`src/rtl/spi_we_table_writer.sv`:
```
// Read-modify-write AVMM master that sets or clears a chunk range in the SPI filter write-enable table.
// Define SPI_WE_TABLE_WRITER_READBACK_EN to read back and compare every written word.
module spi_we_table_writer #(
    parameter int FLASH_ADDRESS_BITS = 26,
    parameter int CHUNK_BITS         = FLASH_ADDRESS_BITS - 14,
    parameter int AVMM_ADDRESS_BITS  = FLASH_ADDRESS_BITS - 19
) (
    input  logic                         clock,
    input  logic                         i_reset,
    input  logic                         i_cmd_valid,
    output logic                         o_cmd_ready,
    input  logic [CHUNK_BITS-1:0]        i_cmd_first_chunk,
    input  logic [CHUNK_BITS-1:0]        i_cmd_last_chunk,
    input  logic                         i_cmd_set,
    output logic                         o_busy,
    output logic                         o_done,
    output logic                         o_error,
    output logic [AVMM_ADDRESS_BITS-1:0] o_avmm_address,
    output logic                         o_avmm_read,
    output logic                         o_avmm_write,
    output logic [31:0]                  o_avmm_writedata,
    input  logic [31:0]                  i_avmm_readdata,
    input  logic                         i_avmm_readdatavalid,
    input  logic                         i_avmm_waitrequest
);
    // state       | meaning
    // IDLE        | waiting for a command, o_cmd_ready high
    // RANGE_CHECK | validate range, build the mask of the current word
    // READ        | read strobe for the current word
    // READ_WAIT   | waiting for read data
    // WRITE       | write strobe carrying the merged word
    // VERIFY      | readback strobe (readback build only)
    // VERIFY_WAIT | compare readback data (readback build only)
    // DONE        | one-cycle completion pulse
    typedef enum logic [2:0] {
        IDLE,
        RANGE_CHECK,
        READ,
        READ_WAIT,
        WRITE,
`ifdef SPI_WE_TABLE_WRITER_READBACK_EN
        VERIFY,
        VERIFY_WAIT,
`endif
        DONE
    } state_t;

    state_t state, state_next;

    logic [CHUNK_BITS-1:0]        first_q, last_q;
    logic                         set_q;
    logic [AVMM_ADDRESS_BITS-1:0] word_q;
    logic [31:0]                  wdata_q;
    logic                         error_q, read_q, write_q;

    logic [4:0]  lo, hi;
    logic [31:0] mask;
    logic        range_bad, at_last;

    always_comb begin
        lo        = (word_q == first_q[CHUNK_BITS-1:5]) ? first_q[4:0] : 5'd0;
        hi        = (word_q == last_q[CHUNK_BITS-1:5])  ? last_q[4:0]  : 5'd31;
        mask      = (32'hFFFF_FFFF << lo) & (32'hFFFF_FFFF >> (5'd31 - hi));
        range_bad = first_q > last_q;
        at_last   = word_q == last_q[CHUNK_BITS-1:5];
    end

    always_ff @(posedge clock or posedge i_reset) begin
        if (i_reset) state <= IDLE;
        else         state <= state_next;
    end

    always_comb begin
        state_next = state;
        case (state)
            IDLE:        if (i_cmd_valid) state_next = RANGE_CHECK;
            RANGE_CHECK: begin
                if (range_bad)                 state_next = DONE;
                else if (mask == 32'hFFFF_FFFF) state_next = WRITE;
                else                            state_next = READ;
            end
            READ:        if (!i_avmm_waitrequest) state_next = READ_WAIT;
            READ_WAIT:   if (i_avmm_readdatavalid) state_next = WRITE;
`ifdef SPI_WE_TABLE_WRITER_READBACK_EN
            WRITE:       if (!i_avmm_waitrequest) state_next = VERIFY;
            VERIFY:      if (!i_avmm_waitrequest) state_next = VERIFY_WAIT;
            VERIFY_WAIT: begin
                if (i_avmm_readdatavalid) begin
                    if (i_avmm_readdata != wdata_q || at_last) state_next = DONE;
                    else                                         state_next = RANGE_CHECK;
                end
            end
`else
            WRITE:       if (!i_avmm_waitrequest) state_next = at_last ? DONE : RANGE_CHECK;
`endif
            DONE:        state_next = IDLE;
            default:     state_next = IDLE;
        endcase
    end

    // Strobes follow the next state so they rise and fall on the same edge as the state change.
    always_ff @(posedge clock or posedge i_reset) begin
        if (i_reset) begin
            first_q <= '0;
            last_q  <= '0;
            set_q   <= 1'b0;
            word_q  <= '0;
            wdata_q <= '0;
            error_q <= 1'b0;
            read_q  <= 1'b0;
            write_q <= 1'b0;
        end else begin
            read_q  <= (state_next == READ);
            write_q <= (state_next == WRITE);
`ifdef SPI_WE_TABLE_WRITER_READBACK_EN
            if (state_next == VERIFY) read_q <= 1'b1;
`endif
            case (state)
                IDLE: begin
                    if (i_cmd_valid) begin
                        first_q <= i_cmd_first_chunk;
                        last_q  <= i_cmd_last_chunk;
                        set_q   <= i_cmd_set;
                        word_q  <= i_cmd_first_chunk[CHUNK_BITS-1:5];
                        error_q <= 1'b0;
                    end
                end
                RANGE_CHECK: begin
                    if (range_bad)                  error_q <= 1'b1;
                    else if (mask == 32'hFFFF_FFFF) wdata_q <= {32{set_q}};
                end
                READ_WAIT: begin
                    if (i_avmm_readdatavalid)
                        wdata_q <= set_q ? (i_avmm_readdata | mask) : (i_avmm_readdata & ~mask);
                end
`ifdef SPI_WE_TABLE_WRITER_READBACK_EN
                VERIFY_WAIT: begin
                    if (i_avmm_readdatavalid) begin
                        if (i_avmm_readdata != wdata_q) error_q <= 1'b1;
                        else if (!at_last)              word_q  <= word_q + AVMM_ADDRESS_BITS'(1);
                    end
                end
`else
                WRITE: begin
                    if (!i_avmm_waitrequest && !at_last) word_q <= word_q + AVMM_ADDRESS_BITS'(1);
                end
`endif
                default: ;
            endcase
        end
    end

    assign o_cmd_ready      = (state == IDLE);
    assign o_busy           = (state != IDLE);
    assign o_done           = (state == DONE);
    assign o_error          = error_q;
    assign o_avmm_address   = word_q;
    assign o_avmm_read      = read_q;
    assign o_avmm_write     = write_q;
    assign o_avmm_writedata = wdata_q;
endmodule

```
`config.mk`:
```
export PLATFORM = ihp-sg13g2
export DESIGN_NAME = spi_we_table_writer
export DESIGN_NICKNAME = d
export VERILOG_FILES = /design/src/rtl/spi_we_table_writer.sv
export SDC_FILE = /design/constraint.sdc
export NUM_CORES = 1
export LEC_CHECK = 0
export CORE_AREA = 18 18 189 107
export DETAILED_ROUTE_END_ITERATION = 10
export DIE_AREA = 0 0 207 125
export DONT_BUFFER_PORTS = 1
export GPL_ROUTABILITY_DRIVEN = 0
export HOLD_SLACK_MARGIN = 0.1
export PLACE_DENSITY_LB_ADDON = 0.05
export SLEW_MARGIN = 40
export SYNTH_ARGS = -nofsm -noshare
export SYNTH_HDL_FRONTEND = slang
export SYNTH_SLANG_ARGS = --single-unit
```
`constraint.sdc`:
```
create_clock -name clock -period 2 [get_ports clock]
set_clock_uncertainty 0.1 [all_clocks]
set_input_delay 0.4 -clock clock [delete_from_list [all_inputs] [get_ports clock]]
set_output_delay 0.4 -clock clock [all_outputs]
set_load 0.05 [all_outputs]
```
`ihp-sg13g2_excerpts/config.mk`:
```
# From ihp-sg13g2/config.mk (excerpt)
# The design's config.mk overrides what is set with ?=.
export DONT_USE_CELLS += \
sg13g2_lgcp_1 \
sg13g2_sighold \
sg13g2_slgcp_1 \
sg13g2_dfrbp_2
export IO_PLACER_V ?= Metal2
export IO_PLACER_H ?= Metal3
export CORE_MARGIN ?= 17.5
export PLACE_DENSITY ?= 0.65
export MIN_ROUTING_LAYER    ?= Metal2
export MAX_ROUTING_LAYER    ?= Metal5
```
`ihp-sg13g2_excerpts/tech.lef`:
```
# From ihp-sg13g2/lef/sg13g2_tech.lef (excerpt)
LAYER Metal2
  TYPE ROUTING ;
  DIRECTION VERTICAL ;
  PITCH 0.48 ;
  WIDTH 0.20 ;
END Metal2
LAYER Metal3
  TYPE ROUTING ;
  DIRECTION HORIZONTAL ;
  PITCH 0.42 ;
  WIDTH 0.20 ;
END Metal3
LAYER Metal4
  TYPE ROUTING ;
  DIRECTION VERTICAL ;
  PITCH 0.48 ;
  WIDTH 0.20 ;
END Metal4
LAYER Metal5
  TYPE ROUTING ;
  DIRECTION HORIZONTAL ;
  PITCH 0.42 ;
  WIDTH 0.20 ;
END Metal5
# From ihp-sg13g2/lef/sg13g2_stdcell.lef (excerpt)
SITE CoreSite
  CLASS CORE ;
  SIZE 0.48 BY 3.78 ;
END CoreSite
```
`ihp-sg13g2_excerpts/setRC.tcl`:
```
# From ihp-sg13g2/setRC.tcl (excerpt)
# kohm/um and pF/um, for estimates until the routed wires are extracted.
set_layer_rc -layer Metal2 -resistance 2.53519E-03 -capacitance 1.69121E-04
set_layer_rc -layer Metal3 -resistance 1.54329E-03 -capacitance 1.82832E-04
set_layer_rc -layer Metal4 -resistance 6.31424E-04 -capacitance 1.66454E-04
set_layer_rc -layer Metal5 -resistance 6.84051E-04 -capacitance 8.57431E-05
set_wire_rc -signal -resistance 2.07259E-03 -capacitance 1.73072E-04
set_wire_rc -clock -resistance 2.48603E-03 -capacitance 1.44812E-04
```
`ihp-sg13g2_excerpts/cells.lib`:
```
/* Parts of the Liberty data used for synthesis and timing (excerpt, values as in the source). It
   holds, for a selection of cell families, the type with the most instances after synthesis. Some
   cells of the worst setup path after synthesis are included. Some of that path's arcs have their
   delay table, in full. Other cells, attributes and tables are omitted. */
/* ihp-sg13g2/lib/sg13g2_stdcell_typ_1p20V_25C.lib */
library (sg13g2_stdcell_typ_1p20V_25C) {
  delay_model : table_lookup;
  capacitive_load_unit (1,pf);
  leakage_power_unit : "1pW";
  time_unit : "1ns";
  voltage_unit : "1V";
  nom_temperature : 25;
  nom_voltage : 1.2;
  operating_conditions (sg13g2_stdcell_typ_1p20V_25C) {
    process : 1;
    temperature : 25;
    voltage : 1.2;
  }
  lu_table_template (TIMING_DELAY_7x7ds1) {
    variable_1 : input_net_transition;
    variable_2 : total_output_net_capacitance;
  }
  cell (sg13g2_buf_1) {
    area : 7.2576;
    pin (X) {
      direction : "output";
      function : "A";
      timing () {
        related_pin : "A";
        timing_sense : positive_unate;
        timing_type : combinational;
        cell_rise (TIMING_DELAY_7x7ds1) {
          index_1 ("0.0186, 0.0966, 0.174, 0.3294, 0.6408, 1.263, 2.5074");
          index_2 ("0.001, 0.0234, 0.039, 0.0648, 0.108, 0.18, 0.3");
          values ( \
            "0.0497009, 0.115315, 0.158891, 0.230819, 0.350969, 0.551218, 0.884669", \
            "0.0829743, 0.149228, 0.192875, 0.26469, 0.385024, 0.585176, 0.91895", \
            "0.103788, 0.170779, 0.214343, 0.286279, 0.406452, 0.606907, 0.940268", \
            "0.132908, 0.202704, 0.246186, 0.317797, 0.437829, 0.63809, 0.971759", \
            "0.172056, 0.249008, 0.292117, 0.363637, 0.483223, 0.683356, 1.01661", \
            "0.224761, 0.315172, 0.358203, 0.429152, 0.5489, 0.747993, 1.08054", \
            "0.295565, 0.406667, 0.45348, 0.525325, 0.64542, 0.845755, 1.1786" \
          );
        }
      }
    }
    pin (A) {
      direction : "input";
      capacitance : 0.00226339;
    }
  }
  cell (sg13g2_dfrbpq_1) {
    area : 48.9888;
    cell_leakage_power : 510.516;
    pin (Q) {
      direction : "output";
      function : "IQ";
    }
    pin (CLK) {
      direction : "input";
      capacitance : 0.00276968;
    }
    pin (D) {
      direction : "input";
      capacitance : 0.00141962;
    }
    pin (RESET_B) {
      direction : "input";
      capacitance : 0.00508666;
    }
    ff (IQ,IQN) {
      clear : "RESET_B'";
      clocked_on : "CLK";
      next_state : "D";
    }
  }
  cell (sg13g2_mux2_1) {
    area : 18.144;
    cell_leakage_power : 246.339;
    pin (X) {
      direction : "output";
      function : "(!S*A0)+(S*A1)";
    }
    pin (A0) {
      direction : "input";
      capacitance : 0.00278055;
    }
    pin (A1) {
      direction : "input";
      capacitance : 0.00288461;
    }
    pin (S) {
      direction : "input";
      capacitance : 0.00505031;
    }
  }
  cell (sg13g2_nand2_1) {
    area : 7.2576;
    pin (Y) {
      direction : "output";
      function : "!(A*B)";
      timing () {
        related_pin : "B";
        timing_sense : negative_unate;
        timing_type : combinational;
        cell_fall (TIMING_DELAY_7x7ds1) {
          index_1 ("0.0186, 0.0966, 0.174, 0.3294, 0.6408, 1.263, 2.5074");
          index_2 ("0.001, 0.0234, 0.039, 0.0648, 0.108, 0.18, 0.3");
          values ( \
            "0.0350609, 0.128175, 0.191859, 0.297118, 0.473446, 0.766725, 1.25585", \
            "0.0596944, 0.16506, 0.229528, 0.335047, 0.5114, 0.805367, 1.2942", \
            "0.0739712, 0.196359, 0.264002, 0.370969, 0.547623, 0.84148, 1.33094", \
            "0.0923331, 0.247586, 0.323694, 0.43819, 0.618674, 0.913244, 1.40263", \
            "0.116725, 0.327295, 0.421046, 0.55329, 0.750662, 1.05624, 1.54838", \
            "0.151386, 0.445147, 0.56843, 0.735453, 0.970356, 1.31214, 1.83084", \
            "0.202186, 0.606791, 0.781096, 1.00635, 1.30755, 1.72415, 2.31785" \
          );
        }
      }
    }
    pin (A) {
      direction : "input";
      capacitance : 0.00288593;
    }
    pin (B) {
      direction : "input";
      capacitance : 0.00297812;
    }
  }
  cell (sg13g2_nand2b_1) {
    area : 9.072;
    cell_leakage_power : 128.618;
    pin (Y) {
      direction : "output";
      function : "!(!A_N*B)";
    }
    pin (A_N) {
      direction : "input";
      capacitance : 0.00224218;
    }
    pin (B) {
      direction : "input";
      capacitance : 0.00302537;
    }
  }
  cell (sg13g2_nor3_1) {
    area : 9.072;
    pin (Y) {
      direction : "output";
      function : "!(A+B+C)";
      timing () {
        related_pin : "B";
        timing_sense : negative_unate;
        timing_type : combinational;
        cell_rise (TIMING_DELAY_7x7ds1) {
          index_1 ("0.0186, 0.0966, 0.174, 0.3294, 0.6408, 1.263, 2.5074");
          index_2 ("0.001, 0.0234, 0.039, 0.0648, 0.108, 0.18, 0.3");
          values ( \
            "0.0713288, 0.270165, 0.406929, 0.632144, 1.00944, 1.63824, 2.68612", \
            "0.0964829, 0.298894, 0.436026, 0.66196, 1.03993, 1.66866, 2.71678", \
            "0.112423, 0.325133, 0.462346, 0.688677, 1.06671, 1.69619, 2.74478", \
            "0.133441, 0.375226, 0.51581, 0.743072, 1.12124, 1.75103, 2.80035", \
            "0.161297, 0.45986, 0.614888, 0.851935, 1.23404, 1.86441, 2.91316", \
            "0.203621, 0.587076, 0.772111, 1.03961, 1.44614, 2.08793, 3.13766", \
            "0.268895, 0.768212, 1.00489, 1.33168, 1.80298, 2.50073, 3.58586" \
          );
        }
      }
    }
    pin (A) {
      direction : "input";
      capacitance : 0.00301098;
    }
    pin (B) {
      direction : "input";
      capacitance : 0.00302226;
    }
    pin (C) {
      direction : "input";
      capacitance : 0.00289876;
    }
  }
  cell (sg13g2_o21ai_1) {
    area : 9.072;
    cell_leakage_power : 126.64;
    pin (Y) {
      direction : "output";
      function : "!((A1+A2)*B1)";
    }
    pin (A1) {
      direction : "input";
      capacitance : 0.00337155;
    }
    pin (A2) {
      direction : "input";
      capacitance : 0.0033406;
    }
    pin (B1) {
      direction : "input";
      capacitance : 0.00320963;
    }
  }
}
```
## Cells and area after synthesis, for the excerpt's cell types

Instances and area:

| cell type | number | total area (µm²) |
|---|---|---|
| mux2_1 | 88 | 1596.7 |
| dfrbpq_1 | 70 | 3429.2 |
| o21ai_1 | 32 | 290.3 |
| nand2b_1 | 28 | 254.0 |
| buf_1 | 19 | 137.9 |
| nand2_1 | 18 | 130.6 |
| nor3_1 | 9 | 81.6 |
| other types (27) | 202 | 2234.4 |
| all cells | 466 | 8154.8 |

## Worst setup path after synthesis, arc by arc

No wires, ideal clock.

- Kind: reg2reg
- Clock arrival at the launching flip-flop: 0.0000 ns

Arcs:

| cell type | timing arc | edges | slew at the input (ns) | fanout | load capacitance (pF) | cell delay (ns) |
|---|---|---|---|---|---|---|
| dfrbpq_1 | CLK to Q | rise to fall | 0.0000 | 1 | 0.0022 | 0.1483 |
| buf_1 | A to X | fall to fall | 0.0180 | 8 | 0.0225 | 0.1055 |
| nor3_1 | B to Y | fall to rise | 0.0773 | 3 | 0.0560 | 0.5777 |
| nand2_1 | B to Y | rise to fall | 0.7164 | 1 | 0.0026 | 0.1365 |
| buf_2 | A to X | fall to fall | 0.1054 | 10 | 0.0426 | 0.1573 |
| o21ai_1 | B1 to Y | fall to rise | 0.0770 | 1 | 0.0023 | 0.0493 |
| buf_1 | A to X | rise to rise | 0.0649 | 5 | 0.0149 | 0.1104 |
| buf_2 | A to X | rise to rise | 0.0709 | 10 | 0.0312 | 0.1279 |
| o21ai_1 | B1 to Y | rise to fall | 0.0747 | 1 | 0.0029 | 0.0547 |
| a22oi_1 | B1 to Y | fall to rise | 0.0555 | 1 | 0.0014 | 0.0740 |

- Arrival time: 1.5416 ns
- Required time: 1.7720 ns
- Path slack: 0.2304 ns

==> qor.csv <==
stage,metric,value,unit
floorplanning,Initial Util,55.05,%
clocking,H-tree levels,4,
floorplanning,DIE WIDTH,207,microns
synthesis,Ys Warns,1,
critical_path,CP Data Required Time,2.07,ns
final_layout,synthesis-to-layout area growth,10.88,%
final_layout,Final Non-Filler Cells,521,
global_routing,GRT overflow,0,
synthesis,Cell variety after synth,34,
routing,DRC,0,
sta,final hold vios,0,
routing,post-route ant nets,0,
sta,Max Clk Rate,532.9,MHz
synthesis,register bit total from synthesis,70,
global_routing,vias in the first global route,3783,
routing,via count,3454,
clocking,CTS tree,done,
final_layout,"Net count, final",575,
critical_path,crit start category,flop,
power_and_ir_drop,leakage,0.4192,uW
routing,number of DRC markers in iteration 0,116,
synthesis,top cell type by total area after synthesis,dfrbpq_1,
placement,HPWL reported at the end of detailed placement,14760,microns
power_and_ir_drop,Tot Pwr,8373,uW
placement,# port buffers,0,
global_routing,grt Metal3 use,20.56,%
routing,Vias per Instance,6.630,
clocking,Root Buffer,buf_8,
global_routing,GRT busiest layer,Metal3,
floorplanning,DIE AREA,0.02588,sq mm
hold_path,Min-Delay Path Class,in2reg,
clocking,Bufs on Longest Clock Path,2,
sta,WHS,0.1311,ns
final_layout,ratio of cells with drive above 1 in the final layout,8.829,%
synthesis,top-area cell type share of the netlist area,42.05,%
global_routing,GRT Total Usage,9.510,%
clocking,worst skew pair latency,0.30,ns
global_routing,Metal4 Track Usage GR,0,%
global_routing,largest net degree at the start of global routing,17,
critical_path,Worst Path Max Fanout,8,
synthesis,sequential-to-total area share from yosys stat,42.05,%
outcome,failing checks,max-fanout violations,
final_layout,Inserted Diodes,0,
synthesis,Post-Syn Nets,528,
sta,max-fanout violation count,1,
synthesis,Syn Area/Cell,17.50,sq um
floorplanning,Die H,125,microns
floorplanning,Well Taps,0,
floorplanning,row count,23,
run,MaxCap Viol Count,0,
sta,post-layout min period,1.877,ns
critical_path,CP Capture Type,flop,
routing,Total Wirelength,18080,microns
synthesis,Synth Instances,466,
synthesis,main flop type after synthesis,dfrbpq_1,
global_routing,grt Metal2 use,16.87,%
sta,# setup viols final,0,
sta,Slew HR,83.37,%
critical_path,CP Class,reg2reg,
sta,RSZ-0062 raised after global routing,no,
global_routing,first-pass GRT wire length,26780,microns
power_and_ir_drop,Peak VDD IR,0.006550,V
sta,max-slew violation count,0,
global_routing,initial antenna violation count,0,
sta,period utilization,93.83,%
synthesis,Synth area leaders,"dfrbpq_1, mux2_1, o21ai_1, a22oi_1, nand2b_1",
clocking,clk slew on worst S/H paths,0.03,ns
floorplanning,core area,0.01481,sq mm
power_and_ir_drop,PwrDens,925.9,mW/mm^2
sta,Tightest Pin Transition,0.4169,ns
synthesis,Syn Std Cell Area,0.008156,sq mm
critical_path,worst path arrival time,1.95,ns
routing,drt first pass iters,4,
outcome,status,"complete, but fails checks",
floorplanning,num ports,107,
routing,post-DR wirelength/cell,34.70,microns
clocking,clock sink count,70,
placement,cell count after placement,487,
clocking,Inserted Clock Buffers,17,
[worst paths after layout]
path / depth (start not counted) / start / slack [ns] / end
max: 10 / first_q[10] / 0.12 / o_avmm_writedata[27]
min: 1 / i_cmd_last_chunk[0] / 0.13 / last_q[0]
max reg2reg: 10 / first_q[10] / 0.12 / o_avmm_writedata[27]
min reg2reg: 2 / first_q[5] / 0.23 / first_q[5]
max in group asynchronous: 4 / i_reset / 1.14 / last_q[4]
min in group asynchronous: 1 / i_reset / 0.34 / o_avmm_writedata[1]
[kinds of logic after synthesis]
logic type | after synthesis | share of synthesized area [%]
AO/OA/AOI/OAI | 95 | 11.98
multiplexers | 88 | 19.58
AND/OR/NAND/NOR | 137 | 15.66
buffers and inverters | 58 | 7.520
flip-flops | 70 | 42.05
XOR/XNOR | 18 | 3.204
[cells in the mapped netlist (12+ instances only)]
master	instances
mux2_1	88
dfrbpq_1	70
o21ai_1	32
nand2b_1	28
a22oi_1	24
a21oi_1	21
nor2_1	21
buf_1	19
nand2_1	18
inv_1	16
xor2_1	15
a21o_1	14
buf_2	12
[where the power goes]
part | switching (uW) | internal, uW
Clock | 500 | 1210
Combinational | 1440 | 1350
Sequential | 1000 | 2870
[metrics by stage]
stage                      TNS, ns  cell area [sq um]  setup slack, ns  util (%)
after floorplan                  0               8156          0.07109         -
after global placement     -0.3869               8147         -0.02368     54.99
after detailed placement  -0.06303               8147         -0.01040     54.99
after CTS                        0               8960          0.02552     60.48
after global routing             0               9043          0.01815     61.04
final                            0               9043           0.1234     61.04
[routing by layer]
layer   vias to the layer above  wire length (microns)  part of all wire (%)
Metal5                        -                      3                 0.017
Metal1                     1779                      -                     -
Metal3                       44                  10580                    59
Metal4                        2                    153                  0.85
Metal2                     1629                   7344                    41
[critical path, stage by stage, from the launching register on]
cell,delay (ns)
dfrbpq_1,0.22
nor2b_1,0.11
nor4_2,0.18
nand4_1,0.18
nor3_2,0.12
a221oi_1,0.16
o21ai_1,0.12
buf_2,0.12
buf_4,0.13
buf_4,0.14
mux2_1,0.18
[cell type report]
cell class | instances | area (sq um)
Multi-Input combinational cell | 338 | 4131
Timing Repair Buffer | 70 | 591.5
Clock buffer | 17 | 749.3
Sequential cell | 70 | 3429
Clock inverter | 10 | 54.43
Inverter | 16 | 87.09
Fill cell | 771 | 5772
[repair_timing]
action / in CTS / in global routing
gates resized for setup: 0 / 5
endpoints found under the hold margin: 0 / 1
pin swaps: 1 / 3
setup buffers: 1 / 5
hold buffers: 0 / 1
endpoints found under the setup margin: 21 / 21
[flip-flops by register name (all words and copies together) (netlist names)]
name              count
state                 3
last_q               12
set_q                 1
o_avmm_read           1
o_avmm_address        7
o_error               1
o_avmm_writedata     32
o_avmm_write          1
first_q              12
[cell usage in the layout, fill, tap and decap left out, types with 4 or more instances in the layout]
| cell | count |
|---|---|
| o21ai_1 | 32 |
| nor2_1 | 21 |
| a21oi_1 | 21 |
| nor2b_1 | 7 |
| or2_1 | 10 |
| nand2b_1 | 28 |
| buf_16 | 16 |
| nand3_1 | 9 |
| a21o_1 | 14 |
| nand4_1 | 5 |
| dfrbpq_1 | 70 |
| inv_1 | 26 |
| xor2_1 | 15 |
| buf_2 | 7 |
| nand2_1 | 18 |
| mux2_1 | 88 |
| nor3_1 | 8 |
| and2_1 | 10 |
| nor4_2 | 4 |
| a221oi_1 | 4 |
| a22oi_1 | 24 |
| buf_4 | 4 |
| buf_1 | 56 |
Note: power is estimated with default switching activity, not from simulation.
